==> src/rtl/pipe_skid_buf_pkg.sv <==
// pipe_skid_buf_pkg: shared state encoding and default width for the skid buffer
package pipe_skid_buf_pkg;

    typedef enum logic [1:0] {
        EMPTY = 2'd0,
        BUSY  = 2'd1,
        FULL  = 2'd2
    } pipe_skid_state_t;

    localparam int PIPE_SKID_DW_DEFAULT = 32;

endpackage

==> src/rtl/pipe_skid_buf_reg.sv <==
// skid_reg: DW-wide data register with clock enable and async active-high reset to 0
module skid_reg #(
    parameter int DW = 32
) (
    input  logic          clk,
    input  logic          rst,
    input  logic          en_i,
    input  logic [DW-1:0] d_i,
    output logic [DW-1:0] q_o
);

    always_ff @(posedge clk or posedge rst) begin
        if (rst)
            q_o <= '0;
        else if (en_i)
            q_o <= d_i;
    end

endmodule

==> src/rtl/pipe_skid_buf.sv <==
// pipe_skid_buf: two-entry registered ready/valid skid buffer with flush
// Define PIPE_SKID_BUF_ASSERT_EN to compile in protocol and state assertions.
module pipe_skid_buf
    import pipe_skid_buf_pkg::*;
#(
    parameter int DW = PIPE_SKID_DW_DEFAULT
) (
    input  logic          clk,
    input  logic          rst,
    input  logic          flush_i,
    input  logic          s_valid_i,
    output logic          s_ready_o,
    input  logic [DW-1:0] s_data_i,
    output logic          m_valid_o,
    input  logic          m_ready_i,
    output logic [DW-1:0] m_data_o
);

    pipe_skid_state_t state_q, state_d;
    logic             m_valid_q, s_ready_q;
    logic             main_en, skid_en;
    logic [DW-1:0]    main_d, main_q, skid_q;
    logic             in_hs, out_hs;

    assign in_hs  = s_valid_i & s_ready_q;
    assign out_hs = m_valid_q & m_ready_i;
    assign main_d = (state_q == FULL) ? skid_q : s_data_i;

    always_comb begin
        state_d = state_q;
        main_en = 1'b0;
        skid_en = 1'b0;
        case (state_q)
            EMPTY: if (in_hs) begin
                state_d = BUSY;
                main_en = 1'b1;
            end
            BUSY: if (in_hs && out_hs) begin
                main_en = 1'b1;
            end else if (in_hs) begin
                state_d = FULL;
                skid_en = 1'b1;
            end else if (out_hs) begin
                state_d = EMPTY;
            end
            FULL: if (out_hs) begin
                state_d = BUSY;
                main_en = 1'b1;
            end
            default: state_d = EMPTY;
        endcase
        // flush wins over everything, including a same-cycle input handshake
        if (flush_i) begin
            state_d = EMPTY;
            main_en = 1'b0;
            skid_en = 1'b0;
        end
    end

    // handshake flags are registered copies of the next-state decode
    always_ff @(posedge clk or posedge rst) begin
        if (rst) begin
            state_q   <= EMPTY;
            m_valid_q <= 1'b0;
            s_ready_q <= 1'b1;
        end else begin
            state_q   <= state_d;
            m_valid_q <= (state_d != EMPTY);
            s_ready_q <= (state_d != FULL);
        end
    end

    skid_reg #(.DW(DW)) u_main (
        .clk  (clk),
        .rst  (rst),
        .en_i (main_en),
        .d_i  (main_d),
        .q_o  (main_q)
    );

    skid_reg #(.DW(DW)) u_skid (
        .clk  (clk),
        .rst  (rst),
        .en_i (skid_en),
        .d_i  (s_data_i),
        .q_o  (skid_q)
    );

    assign s_ready_o = s_ready_q;
    assign m_valid_o = m_valid_q;
    assign m_data_o  = main_q;

`ifdef PIPE_SKID_BUF_ASSERT_EN
    a_src_stable: assert property (@(posedge clk) disable iff (rst)
        (s_valid_i && !s_ready_o && !flush_i) |=> (s_valid_i && $stable(s_data_i)))
        else $error("source changed while stalled");

    a_no_x: assert property (@(posedge clk) disable iff (rst)
        !$isunknown(s_valid_i) && !$isunknown(m_ready_i))
        else $error("X on handshake input");

    a_no_empty_to_full: assert property (@(posedge clk) disable iff (rst)
        (state_q == EMPTY) |=> (state_q != FULL))
        else $error("EMPTY to FULL transition");
`endif

endmodule

==> config.mk <==
export PLATFORM = ihp-sg13g2
export DESIGN_NAME = pipe_skid_buf
export DESIGN_NICKNAME = d
export VERILOG_FILES = /design/src/rtl/pipe_skid_buf_pkg.sv /design/src/rtl/pipe_skid_buf_reg.sv /design/src/rtl/pipe_skid_buf.sv
export SDC_FILE = /design/constraint.sdc
export NUM_CORES = 1
export LEC_CHECK = 0
export BUFFER_PORTS_ARGS = -buffer_cell sg13g2_buf_1
export CAP_MARGIN = 20
export CORE_ASPECT_RATIO = 0.75
export CORE_MARGIN = 22
export CORE_UTILIZATION = 39
export CTS_CLUSTER_SIZE = 5
export DETAILED_ROUTE_END_ITERATION = 7
export PLACE_DENSITY = 0.66
export SYNTH_ARGS = -nofsm -noshare
export SYNTH_HDL_FRONTEND = slang
export SYNTH_SLANG_ARGS = --single-unit
==> constraint.sdc <==
create_clock -name clk -period 2.3 [get_ports clk]
set_clock_uncertainty 0.2 [all_clocks]
set_input_delay 0.46 -clock clk [delete_from_list [all_inputs] [get_ports clk]]
set_output_delay 0.46 -clock clk [all_outputs]
set_load 0.02 [all_outputs]
==> ihp-sg13g2_excerpts/config.mk <==
# Excerpt of ihp-sg13g2/config.mk
# The design's config.mk overrides what is set with ?=.
export DONT_USE_CELLS += \
sg13g2_lgcp_1 \
sg13g2_sighold \
sg13g2_slgcp_1 \
sg13g2_dfrbp_2
export IO_PLACER_V ?= Metal2
export IO_PLACER_H ?= Metal3
export CORE_MARGIN ?= 17.5
export PLACE_DENSITY ?= 0.65
export MIN_ROUTING_LAYER    ?= Metal2
export MAX_ROUTING_LAYER    ?= Metal5
==> ihp-sg13g2_excerpts/tech.lef <==
# Excerpt of ihp-sg13g2/lef/sg13g2_tech.lef
LAYER Metal1
  TYPE ROUTING ;
  DIRECTION HORIZONTAL ;
  PITCH 0.42 ;
  WIDTH 0.16 ;
END Metal1
LAYER Metal2
  TYPE ROUTING ;
  DIRECTION VERTICAL ;
  PITCH 0.48 ;
  WIDTH 0.20 ;
END Metal2
LAYER Metal3
  TYPE ROUTING ;
  DIRECTION HORIZONTAL ;
  PITCH 0.42 ;
  WIDTH 0.20 ;
END Metal3
LAYER Metal4
  TYPE ROUTING ;
  DIRECTION VERTICAL ;
  PITCH 0.48 ;
  WIDTH 0.20 ;
END Metal4
LAYER Metal5
  TYPE ROUTING ;
  DIRECTION HORIZONTAL ;
  PITCH 0.42 ;
  WIDTH 0.20 ;
END Metal5
# Excerpt of ihp-sg13g2/lef/sg13g2_stdcell.lef
SITE CoreSite
  CLASS CORE ;
  SIZE 0.48 BY 3.78 ;
END CoreSite
==> ihp-sg13g2_excerpts/setRC.tcl <==
# Excerpt of ihp-sg13g2/setRC.tcl
# Resistance in kohm and capacitance in pF, per um of wire. Final timing uses extracted values instead.
set_layer_rc -layer Metal2 -resistance 2.53519E-03 -capacitance 1.69121E-04
set_layer_rc -layer Metal3 -resistance 1.54329E-03 -capacitance 1.82832E-04
set_layer_rc -layer Metal4 -resistance 6.31424E-04 -capacitance 1.66454E-04
set_layer_rc -layer Metal5 -resistance 6.84051E-04 -capacitance 8.57431E-05
set_wire_rc -signal -resistance 2.07259E-03 -capacitance 1.73072E-04
set_wire_rc -clock -resistance 2.48603E-03 -capacitance 1.44812E-04
==> ihp-sg13g2_excerpts/cells.lib <==
/* Parts of the Liberty data used for synthesis and timing (excerpt, values as in the source). It
   holds, for a selection of cell families, the type with the most total area after synthesis of the
   first run. It also covers part of the worst setup path after layout of the first run. Delay
   tables are given for some arcs of that path. Of an arc's conditions, only those that set its
   delay on the path are kept. Further tables are examples, with their first few index points only.
   Everything else is left out. */
/* ihp-sg13g2/lib/sg13g2_stdcell_typ_1p20V_25C.lib */
library (sg13g2_stdcell_typ_1p20V_25C) {
  delay_model : table_lookup;
  capacitive_load_unit (1,pf);
  leakage_power_unit : "1pW";
  time_unit : "1ns";
  voltage_unit : "1V";
  nom_temperature : 25;
  nom_voltage : 1.2;
  operating_conditions (sg13g2_stdcell_typ_1p20V_25C) {
    process : 1;
    temperature : 25;
    voltage : 1.2;
  }
  lu_table_template (TIMING_DELAY_7x7ds1) {
    variable_1 : input_net_transition;
    variable_2 : total_output_net_capacitance;
  }
  power_lut_template (passive_POWER_7x1ds1) {
    variable_1 : input_transition_time;
  }
  cell (sg13g2_a21oi_1) {
    area : 9.072;
    cell_leakage_power : 114.477;
    pin (Y) {
      direction : "output";
      function : "!((A1*A2)+B1)";
    }
    pin (A1) {
      direction : "input";
      capacitance : 0.00301392;
    }
    pin (A2) {
      direction : "input";
      capacitance : 0.00304949;
    }
    pin (B1) {
      direction : "input";
      capacitance : 0.00287829;
    }
  }
  cell (sg13g2_a22oi_1) {
    area : 10.8486;
    pin (Y) {
      direction : "output";
      function : "!((A1*A2)+(B1*B2))";
      timing () {
        related_pin : "A2";
        timing_sense : negative_unate;
        timing_type : combinational;
        when : "(A1 * B1)";
        cell_fall (TIMING_DELAY_7x7ds1) {
          index_1 ("0.0186, 0.0966, 0.174, 0.3294, 0.6408, 1.263, 2.5074");
          index_2 ("0.001, 0.0234, 0.039, 0.0648, 0.108, 0.18, 0.3");
          values ( \
            "0.0483823, 0.143352, 0.207556, 0.313234, 0.489833, 0.783476, 1.27286", \
            "0.0785711, 0.180684, 0.24529, 0.35105, 0.527692, 0.821877, 1.31111", \
            "0.0991092, 0.213344, 0.280313, 0.387183, 0.563914, 0.857796, 1.34772", \
            "0.128457, 0.267354, 0.341973, 0.455268, 0.635353, 0.929886, 1.41931", \
            "0.169431, 0.35269, 0.443231, 0.572798, 0.768603, 1.07312, 1.56514", \
            "0.22376, 0.479604, 0.596449, 0.759849, 0.99071, 1.33081, 1.84813", \
            "0.296955, 0.653392, 0.818748, 1.03711, 1.3335, 1.7479, 2.33821" \
          );
        }
      }
    }
    pin (A1) {
      direction : "input";
      capacitance : 0.00310361;
    }
    pin (A2) {
      direction : "input";
      capacitance : 0.00309569;
    }
    pin (B1) {
      direction : "input";
      capacitance : 0.00303787;
    }
    pin (B2) {
      direction : "input";
      capacitance : 0.00301539;
    }
  }
  cell (sg13g2_buf_8) {
    area : 23.5872;
    cell_leakage_power : 692.69;
    pin (X) {
      direction : "output";
      function : "A";
    }
    pin (A) {
      direction : "input";
      capacitance : 0.00856578;
    }
  }
  cell (sg13g2_dfrbpq_1) {
    area : 48.9888;
    cell_leakage_power : 510.516;
    pin (Q) {
      direction : "output";
      function : "IQ";
      timing () {
        related_pin : "CLK";
        timing_sense : non_unate;
        timing_type : rising_edge;
        cell_rise (TIMING_DELAY_7x7ds1) {
          index_1 ("0.0186, 0.0966, 0.174, 0.3294, 0.6408, 1.263, 2.5074");
          index_2 ("0.001, 0.0234, 0.039, 0.0648, 0.108, 0.18, 0.3");
          values ( \
            "0.156312, 0.221556, 0.264872, 0.336742, 0.456284, 0.655461, 0.98727", \
            "0.193883, 0.259702, 0.303134, 0.374646, 0.494267, 0.693571, 1.02603", \
            "0.219552, 0.28525, 0.328671, 0.400172, 0.519756, 0.718981, 1.05283", \
            "0.258003, 0.323679, 0.367198, 0.438686, 0.558207, 0.75734, 1.0894", \
            "0.313349, 0.378983, 0.422406, 0.494019, 0.613563, 0.812697, 1.14462", \
            "0.389671, 0.455303, 0.498808, 0.570266, 0.689911, 0.889149, 1.22102", \
            "0.492522, 0.55849, 0.601935, 0.673454, 0.793027, 0.992345, 1.32417" \
          );
        }
      }
    }
    pin (CLK) {
      direction : "input";
      capacitance : 0.00276968;
      internal_power () {
        rise_power (passive_POWER_7x1ds1) {
          index_1 ("0.0186, 0.0966");
          values ( \
            "0.0110468, 0.0106605" \
          );
        }
      }
    }
    pin (D) {
      direction : "input";
      capacitance : 0.00141962;
    }
    pin (RESET_B) {
      direction : "input";
      capacitance : 0.00508666;
    }
    ff (IQ,IQN) {
      clear : "RESET_B'";
      clocked_on : "CLK";
      next_state : "D";
    }
  }
  cell (sg13g2_mux2_1) {
    area : 18.144;
    cell_leakage_power : 246.339;
    pin (X) {
      direction : "output";
      function : "(!S*A0)+(S*A1)";
      timing () {
        related_pin : "S";
        timing_sense : negative_unate;
        timing_type : combinational;
        when : "(A0 * !A1)";
        cell_fall (TIMING_DELAY_7x7ds1) {
          index_1 ("0.0186, 0.0966, 0.174, 0.3294, 0.6408, 1.263, 2.5074");
          index_2 ("0.001, 0.0234, 0.039, 0.0648, 0.108, 0.18, 0.3");
          values ( \
            "0.138607, 0.204684, 0.240811, 0.299048, 0.395457, 0.555442, 0.821987", \
            "0.171992, 0.237997, 0.274246, 0.332492, 0.428918, 0.58914, 0.855724", \
            "0.193266, 0.259153, 0.295551, 0.353757, 0.450214, 0.610351, 0.876965", \
            "0.223782, 0.289763, 0.326061, 0.384371, 0.480781, 0.640974, 0.90745", \
            "0.268417, 0.334422, 0.370815, 0.429111, 0.525507, 0.685743, 0.952196", \
            "0.330238, 0.396961, 0.433315, 0.491585, 0.588106, 0.748273, 1.01484", \
            "0.412935, 0.481315, 0.517845, 0.576458, 0.672935, 0.833431, 1.0999" \
          );
        }
      }
    }
    pin (A0) {
      direction : "input";
      capacitance : 0.00278055;
    }
    pin (A1) {
      direction : "input";
      capacitance : 0.00288461;
    }
    pin (S) {
      direction : "input";
      capacitance : 0.00505031;
    }
  }
  cell (sg13g2_nor4_2) {
    area : 21.7728;
    cell_leakage_power : 199.535;
    pin (Y) {
      direction : "output";
      function : "!(A+B+C+D)";
    }
    pin (A) {
      direction : "input";
      capacitance : 0.00575888;
    }
    pin (B) {
      direction : "input";
      capacitance : 0.00571716;
    }
    pin (C) {
      direction : "input";
      capacitance : 0.00567206;
    }
    pin (D) {
      direction : "input";
      capacitance : 0.00553397;
    }
  }
}
## The excerpt's cells in the synthesized netlist of the first run

Cells by type:

| library cell | count | area (um^2) |
|---|---|---|
| dfrbpq_1 | 68 | 3,331.2 |
| mux2_1 | 94 | 1,705.5 |
| buf_8 | 6 | 141.5 |
| nor4_2 | 1 | 21.8 |
| a21oi_1 | 2 | 18.1 |
| a22oi_1 | 1 | 10.8 |
| other types (17) | 25 | 252.2 |
| all cells | 197 | 5,481.3 |

## Cell delays on the worst setup path of the routed design of the first run

Extracted parasitics: loads include the wires, and delays are computed at the effective capacitance, not at the whole load.

| launch | value |
|---|---|
| kind | reg2reg |
| clock arrival at the launching flip-flop | 0.3316 ns |

Arcs:

| library cell | timing arc | edge in and out | input wire delay (ns) | input transition (ns) | load (pF) | cell delay (ns) |
|---|---|---|---|---|---|---|
| dfrbpq_1 | CLK->Q | rise->rise | 0.0000 | 0.0328 | 0.0268 | 0.2377 |
| nor2b_1 | B_N->Y | rise->rise | 0.0002 | 0.1144 | 0.0046 | 0.1312 |
| a22oi_1 | A2->Y | rise->fall | 0.0000 | 0.0648 | 0.0118 | 0.1142 |
| a21oi_2 | A1->Y | fall->rise | 0.0001 | 0.0969 | 0.0458 | 0.2072 |
| buf_1 | A->X | rise->rise | 0.0012 | 0.2125 | 0.0617 | 0.2843 |
| mux2_1 | S->X | rise->fall | 0.0018 | 0.2557 | 0.0023 | 0.2132 |

| at the end point | value |
|---|---|
| arrival | 1.5229 ns |
| data required time | 2.3162 ns |
| setup slack | 0.7933 ns |

==> results of run 1 <==
area by class of cell:
cell class	instances	area (µm²)	area share, %
flip-flops and latches	68	3330	51.4
multi-input cells	116	1960	30.2
inverters	3	16.3	0.252
repair buffers	99	719	11.1
clock buffers	17	392	6.04
clock inverters	12	65.3	1.01
layer usage:
layer / routed length [µm] / up-vias
Metal5: 0 / -
Metal1: - / 995
Metal2: 4900 / 833
Metal3: 4750 / 4
Metal4: 12 / 0
where the power goes:
| part | internal, W | switching (W) | total (W) |
|---|---|---|---|
| combinational | 0.000319 | 0.000271 | 0.000590 |
| clock | 0.000539 | 0.000338 | 0.000878 |
| sequential | 0.00215 | 0.000130 | 0.00228 |
| total | 0.00301 | 0.000740 | 0.00375 |
worst max-delay path by stage:
stage	slack (ns)	start	endpoint
2_1_floorplan	0.24	rst	m_valid_o
3_3_place_gp	0.49	s_valid_i	u_main.q_o[25]
3_5_place_dp	0.45	s_valid_i	u_main.q_o[28]
4_1_cts	0.78	state_q[1]	u_main.q_o[25]
5_1_grt	0.71	state_q[1]	u_main.q_o[24]
6_report	0.79	state_q[1]	u_main.q_o[28]
stage by stage:
stage / total power [W] / instance area, µm²
floorplan: 0.00270 / 5480
global placement: 0.00289 / 6030
detailed placement: 0.00290 / 6030
CTS: 0.00379 / 6480
global route: 0.00391 / 6480
finish: 0.00375 / 6480
logic make-up (layout without fill, tap and decap cells):
| logic type | after synthesis | count (layout) | share of synthesized area [%] |
|---|---|---|---|
| AOI/OAI and AO/OA | 7 | 7 | 1.46 |
| and+or+nand+nor | 13 | 13 | 2.48 |
| buffers and inverters | 13 | 131 | 3.44 |
| DFF | 68 | 68 | 60.8 |
| muxes | 96 | 96 | 31.8 |
flip-flops by register name (all words and copies together), names as in the netlist:
register,flops
m_valid_o,1
s_ready_o,1
state_q,2
u_main.q_o,32
u_skid.q_o,32
layout by cell type, fill, tap and decap left out, types with 2 or more instances in the layout:
cell type / instances
a21oi_1: 2
buf_1: 99
buf_8: 16
dfrbpq_1: 68
inv_1: 15
mux2_1: 94
mux2_2: 2
nand3_1: 2
nor2_1: 2
nor2b_1: 2
==> run summary, run 1 <==
Setup WS pre-CTS = 0.452 ns
r2r startpoint = state_q[1]
post-route ant nets = 0
Placed Cells = 286
Synth Area per Inst = 27.8 µm²
Synth warnings = 1
Metal2 Resource Use GR = 12.4%
DRC = 0
port buffer count = 70
worst slew pin tran = 0.299 ns
Post-Layout Cell Count = 315
top-count cell post-synth = mux2_1
# IOs = 71
Finished Core Util = 48.2%
TritonCTS buffer count = 17
first-pass GRT wire length = 15,000 µm
Metal4 usage = 0%
Post-CTS Setup Inserts = 0
Metal3 usage = 8.88%
largest net degree at the start of global routing = 17
fraction of layout cells with a size suffix above 1 = 7.30%
GRT busiest layer = Metal2
Die Ht = 147 µm
r2r setup slk = 0.79 ns
Num Clock Sinks = 68
Tap Cells = 0
register area share after synthesis = 60.8%
via/cell ratio = 5.82
arrival time of the worst setup path = 1.52 ns
peak per-stage delay on the critical path = 0.28 ns
ANT cells = 0
reg2reg path depth = 5
min-delay src = u_main.q_o[22]
cell family with most CP delay = compound AO/OA/AOI/OAI gates
max cap viols = 0
Setup crit end kind = flop
GRT overflow = 0
Worst path depth = 5
Post-Route WL = 9660 µm
crit start category = flop
Slew headroom = 88.1%
initial drt markers = 65
failing checks = max-fanout violations
Row Count = 26
CTS clk-pin slew, worst paths = 0.03 ns
die area = 26,500 µm²
unique cell type count in the Yosys netlist = 23
Max Slew Vio Count = 0
synth cell count leaders = 94 x mux2_1, 68 x dfrbpq_1, 6 x buf_8, 3 x buf_1, 3 x inv_1
hold buffer count at CTS = 0
P_leak = 478 nW
Core Box Area = 13,400 µm²
ys flop type = dfrbpq_1
Tightest Hold Check Type = flop to flop
Final WS setup = 0.793 ns
mapped cell area = 5480 µm²
#FFs+latches synth = 68
drt first pass iters = 4
Initial Utilization = 40.8%
# fillers = 749
max-fanout violation count = 1
vias in the first global route = 2,175
Final period util = 65.5%
critical path required time = 2.32 ns
Hold Slack = 0.114 ns
Syn Inst Count = 197
power density cells = 578 nW/µm²
Synth top area share = 60.8%
worst r2r dst = u_main.q_o[28]
# nets final = 342
crit path time final = 1.51 ns
Peak VDD IR = 2.44 mV
post-CTS resize count = 0
Critical Path, Cell by Cell = nor2b_1, a22oi_1, a21oi_2, buf_1, mux2_1
Yosys top cell by area = dfrbpq_1
Overall Global Routing Usage = 5.21%
CTS tree = built
gpl congestion = 0.514
RSZ-0062 raised after global routing = false
Final HPWL DP = 7480 µm
Hold EP = u_main.q_o[22]
syn nets = 234
CTS H-tree depth = 4
Syn-to-layout area delta = 18.3%
maximum root-to-sink buffer count = 2
CP bufs+invs = 1
CP max stage cell = buf_1
Clock Latency Late Sink = 0.33 ns
setup violators final = 0
Hold Path Stages = 1
synth top area cells = dfrbpq_1 61%, mux2_1 31%, buf_8 2.6%
Max Fclk = 664 MHz
DR vias = 1,832
CTS Root Cell = buf_4
initial antenna violation count = 0
DR WL/cell = 30.7 µm
Setup CP Type = flop to flop
status = finished, violations left
setup TNS = 0 ns
Die Width = 181 µm
final hold violation count = 0
crit-path max FO = 8
No activity file was read; power rests on OpenSTA's default activity.
==> run 2, diff against run 1 <==
- PLACE_DENSITY: 0.66 -> 0.69
- clock period: 2.3 -> 1.2 ns (I/O delays scaled with it)
==> run 2 against run 1 <==
Effect of this change: the flow finishes with violations (max-fanout violations, negative setup slack); flip-flop and latch count unchanged; largest power group unchanged; global-route usage increased by 0.44 points; final area increased by 20%; non-clock buffer count increased by 73; largest cell class unchanged.
==> run summary, run 2 (same netlist as run 1, synthesis figures left out) <==
status = finished, violations left
failing checks = max-fanout violations, negative setup slack
critical path required time = 1.21 ns (-1.11 ns)
fraction of layout cells with a size suffix above 1 = 17.0% (+9.7 points)
max cap viols = 0 (unchanged)
CP bufs+invs = 4 (+3)
drt first pass iters = 4 (unchanged)
Placed Cells = 307 (+7.3%)
largest net degree at the start of global routing = 17 (unchanged)
TritonCTS buffer count = 17 (unchanged)
crit path time final = 1.26 ns (-0.244 ns)
CP max stage cell = dfrbpq_2
peak per-stage delay on the critical path = 0.20 ns (-0.08 ns)
Post-Layout Cell Count = 388 (+23%)
setup TNS = -2.45 ns (-2.45 ns)
max-fanout violation count = 1 (unchanged)
Max Slew Vio Count = 0 (unchanged)
vias in the first global route = 2,497 (+15%)
gpl congestion = 0.528 (+2.7%)
Peak VDD IR = 8.58 mV (+250%)
Die Ht = 147 µm (unchanged)
ANT cells = 0 (unchanged)
Die Width = 181 µm (unchanged)
Setup crit end kind = flop
CTS clk-pin slew, worst paths = 0.03 ns (about the same)
RSZ-0062 raised after global routing = true
DR WL/cell = 27.5 µm (-10%)
Tightest Hold Check Type = input pin to flop
post-route ant nets = 0 (unchanged)
Setup WS pre-CTS = -0.223 ns (-0.675 ns)
# fillers = 670 (-11%)
# IOs = 71 (unchanged)
GRT overflow = 0 (unchanged)
Tap Cells = 0 (unchanged)
Final period util = 105% (+40 points)
Final HPWL DP = 7480 µm (about the same)
Final WS setup = -0.0623 ns (-0.856 ns)
Post-Route WL = 10,700 µm (+10%)
DR vias = 2,126 (+16%)
Syn-to-layout area delta = 42.2%
die area = 26,500 µm² (unchanged)
first-pass GRT wire length = 16,600 µm (+11%)
CTS H-tree depth = 4 (unchanged)
Num Clock Sinks = 68 (unchanged)
largest registers = u_main.q_o x32, u_skid.q_o x32, state_q x2
most frequent cells in the layout = 106 x buf_1, 94 x mux2_1, 64 x dfrbpq_1, 34 x dlygate4sd3_1, 31 x buf_8
setup violators final = 56 (+56)
Initial Utilization = 40.8% (unchanged)
maximum root-to-sink buffer count = 2 (unchanged)
cell family with most CP delay = buffers and inverters
Setup CP Type = flop to flop
Overall Global Routing Usage = 5.65% (+0.44 points)
commonest non-fill, non-tap cell in the layout = buf_1
Clock Latency Late Sink = 0.33 ns (about the same)
port buffer count = 70 (unchanged)
Slew headroom = 91.2% (+3.1 points)
Critical Path, Cell by Cell = buf_2, nand2_2, nand2_2, nor4_2, buf_2, buf_8, buf_16, mux2_1
P_leak = 426 nW (-11%)
crit-path max FO = 8 (unchanged)
# nets final = 415 (+21%)
Core Box Area = 13,400 µm² (unchanged)
via/cell ratio = 5.48 (-5.8%)
Finished Core Util = 58.0% (+9.7 points)
final hold violation count = 0 (unchanged)
arrival time of the worst setup path = 1.27 ns (-0.25 ns)
crit start category = flop
power density cells = 952 nW/µm² (+65%)
Row Count = 26 (unchanged)
initial drt markers = 76 (+17%)
initial antenna violation count = 0 (unchanged)
CTS Root Cell = buf_4
Max Fclk = 792 MHz (+19%)
worst slew pin tran = 0.221 ns (-0.0777 ns)
DRC = 0 (unchanged)
CTS tree = built
total power = 0.00742 W (+98%)
-- run 2: cell count changes in the layout (fill, tap and decap cells not counted), moves of 4 or more --
cell | previous run | this run
dfrbpq_1 | 68 | 64
dlygate4sd3_1 | 0 | 34
buf_1 | 99 | 106
buf_16 | 0 | 4
dfrbpq_2 | 0 | 4
buf_8 | 16 | 31
buf_2 | 0 | 11
-- run 2: final cells by class --
cell class | count | area (µm²) | share of cell area (%)
clock buffers | 17 | 392 | 5.03
clock inverters | 12 | 65.3 | 0.838
inverters | 3 | 21.8 | 0.279
multi-input cells | 116 | 1990 | 25.5
flip-flops and latches | 68 | 3340 | 42.8
repair buffers | 172 | 1990 | 25.5
-- run 2: metrics by stage --
step	hold WS [ns]	instance area, µm²
6_report	0.0162	7790
5_1_grt	0.0186	7790
4_1_cts	0.00427	7640
3_5_place_dp	0.107	6380
3_3_place_gp	0.107	6380
2_1_floorplan	0.0927	5500
-- run 2: per-layer routing --
layer,GRT usage [%],wire [µm]
Metal5,0,0
Metal4,0.188,156
Metal3,9.75,5030
Metal2,13.1,5480
-- run 2: worst min-delay path: cells and delay by family --
kind                   cells  cell delay [ns]
buffers and inverters      1             0.06
muxes                      2             0.18
-- run 2: timing repair --
item / 4_1_cts / 5_1_grt
resized for setup: 19 / 13
setup endpoints to repair: 54 / 64
hold endpoints to repair: 42 / 0
gates cloned: 0 / 0
setup buffers: 11 / 7
hold buffers: 34 / 0
pin swaps: 2 / 3
-- run 2: final timing paths --
path | from | endpoint | cells after the start | slack (ns)
setup / recovery | m_valid_o | u_skid.q_o[20] | 8 | -0.06
hold / removal | s_data_i[21] | u_main.q_o[21] | 3 | 0.02
setup reg to reg | m_valid_o | u_skid.q_o[20] | 8 | -0.06
hold reg to reg | u_main.q_o[22] | u_main.q_o[22] | 1 | 0.11
max in group asynchronous | rst | u_main.q_o[11] | 4 | 0.18
min in group asynchronous | rst | u_skid.q_o[13] | 3 | 0.34
-- run 2: where the power goes --
group	switching, W	internal (W)
Clock	0.000651	0.00103
Combinational	0.000562	0.000790
Sequential	0.000254	0.00413
==> run 3, diff against run 2 <==
- CORE_UTILIZATION: 39 -> 40
- PLACE_DENSITY: 0.69 -> 0.7
- SLEW_MARGIN: not set -> 40
==> run 3 against run 2 <==
Effect of this change: the flow still finishes with violations (max-fanout violations, negative setup slack); final area rose by 0.23%; largest power group unchanged; cell count shrank 2.3%; critical path type unchanged; worst hold slack improved by 0.041 ns; critical endpoint is now u_skid.q_o[29].
==> run summary, run 3 (same netlist as run 1, synthesis figures left out) <==
Die Width = 179 µm (-0.95%)
r2r startpoint = s_ready_o
post-place instance area = 6440 µm² (+0.88%)
Critical Path, Cell by Cell = nand2b_2, nor4_2, buf_2, buf_8, buf_16, mux2_2
first-pass GRT wire length = 16,100 µm (-3.0%)
DR vias = 2,107 (-0.89%)
DR WL/cell = 28.0 µm (+1.8%)
crit-path max FO = 4 (-4)
Setup CP Type = flop to flop
gpl congestion = 0.503 (-4.9%)
Hold EP = s_ready_o
CTS Root Cell = buf_4
port buffer count = 70 (unchanged)
worst slew pin tran = 0.232 ns (+0.0109 ns)
reg2reg path depth = 6 (-2)
RSZ-0062 raised after global routing = true
failing checks = max-fanout violations, negative setup slack
Syn-to-layout area delta = 42.5%
r2r setup slk = -0.04 ns (+0.02 ns)
die area = 26,000 µm² (-1.8%)
crit path time final = 1.24 ns (-0.0217 ns)
CP max stage cell = dfrbpq_1
Final period util = 103% (-1.8 points)
Tap Cells = 0 (unchanged)
Max Slew Vio Count = 0 (unchanged)
Max Fclk = 806 MHz (+1.7%)
P_leak = 417 nW (-2.1%)
initial antenna violation count = 0 (unchanged)
most frequent cells in the layout = 96 x buf_1, 94 x mux2_1, 65 x dfrbpq_1, 35 x dlygate4sd3_1, 29 x buf_8
CTS clk-pin slew, worst paths = 0.03 ns (about the same)
Initial Utilization = 41.3% (+0.58 points)
worst r2r dst = u_skid.q_o[29]
setup violators final = 48 (-14%)
ANT cells = 0 (unchanged)
# fillers = 638 (-4.8%)
Peak VDD IR = 9.65 mV (+13%)
# nets final = 406 (-2.2%)
final hold violation count = 0 (unchanged)
status = finished, violations left
crit start category = flop
Hold Path Stages = 4 (+1)
fraction of layout cells with a size suffix above 1 = 16.9% (-0.12 points)
# IOs = 71 (unchanged)
largest net degree at the start of global routing = 17 (unchanged)
vias in the first global route = 2,322 (-7.0%)
Final HPWL DP = 7490 µm (about the same)
Core Box Area = 13,300 µm² (-1.4%)
min-delay src = s_valid_i
GRT overflow = 0 (unchanged)
power density cells = 949 nW/µm² (-0.31%)
critical path required time = 1.22 ns (about the same)
Setup crit end kind = flop
max-fanout violation count = 1 (unchanged)
via/cell ratio = 5.56 (+1.5%)
drt first pass iters = 4 (unchanged)
Hold Slack = 0.0573 ns (+0.0412 ns)
maximum root-to-sink buffer count = 2 (unchanged)
Die Ht = 145 µm (-0.88%)
Final WS setup = -0.0406 ns (+0.0217 ns)
DRC = 0 (unchanged)
CTS tree = built
Clock Latency Late Sink = 0.33 ns (about the same)
CTS H-tree depth = 4 (unchanged)
Num Clock Sinks = 68 (unchanged)
max cap viols = 0 (unchanged)
Setup WS pre-CTS = -0.172 ns (+0.0513 ns)
TritonCTS buffer count = 17 (unchanged)
Placed Cells = 300 (-2.3%)
commonest non-fill, non-tap cell in the layout = buf_1
largest registers = u_main.q_o x32, u_skid.q_o x32, state_q x2
arrival time of the worst setup path = 1.26 ns (about the same)
post-route ant nets = 0 (unchanged)
Row Count = 26 (unchanged)
total power = 0.00741 W (about the same)
Post-Layout Cell Count = 379 (-2.3%)
peak per-stage delay on the critical path = 0.19 ns (about the same)
Post-Route WL = 10,600 µm (-0.57%)
Slew headroom = 90.8% (-0.44 points)
initial drt markers = 76 (unchanged)
Tightest Hold Check Type = input pin to flop
Overall Global Routing Usage = 5.67% (+0.015 points)
final non-filler cell area = 7810 µm² (+0.23%)
[run 3: per-stage QoR]
stage	setup TNS [ns]	utilization, %
CTS	-0.789	58.0
global placement	-5.72	48.6
floorplan	-2.47	-
global route	-3.88	58.9
detailed placement	-8.15	48.6
finish	-0.839	58.9
[run 3: worst max-delay path, delay by kind of cell (launching register included)]
kind	cells	cell delay [ns]
flops	1	0.19
buf+inv	3	0.29
simple gates	2	0.28
mux	1	0.16
[run 3: power by group]
group,switching (W),internal [W]
combinational,0.000560,0.000795
clock,0.000637,0.00103
sequential,0.000260,0.00413
[run 3: layout make-up]
type / count / area, µm² / share of cell area [%]
clock buffers: 17 / 392 / 5.02
clock inverters: 12 / 65.3 / 0.836
flip-flops and latches: 68 / 3340 / 42.7
repair buffers: 163 / 2010 / 25.8
multi-input cells: 116 / 1980 / 25.4
inverters: 3 / 21.8 / 0.279
[run 3: how the worst max path moves through the flow]
| stage | from | endpoint | cells after the start |
|---|---|---|---|
| 2_1_floorplan | m_ready_i | u_skid.q_o[0] | 5 |
| 3_3_place_gp | s_valid_i | u_main.q_o[2] | 7 |
| 3_5_place_dp | m_ready_i | u_main.q_o[31] | 7 |
| 4_1_cts | m_valid_o | u_skid.q_o[29] | 7 |
| 5_1_grt | m_valid_o | u_skid.q_o[29] | 7 |
| 6_report | s_ready_o | u_skid.q_o[29] | 6 |
[run 3: timing repair]
action,CTS,global route
hold buffers,35,0
endpoints found under the setup margin,53,65
pin swaps,4,4
hold endpoints to repair,57,0
gates resized for setup,14,11
setup buffers,10,6
[run 3: routing by layer]
layer / track usage [%] / routed length (µm) / part of all wire (%)
Metal2: 13.2 / 5460 / 52
Metal3: 9.82 / 5020 / 47
Metal4: 0 / 110 / 1.0
Metal5: 0 / 0 / 0
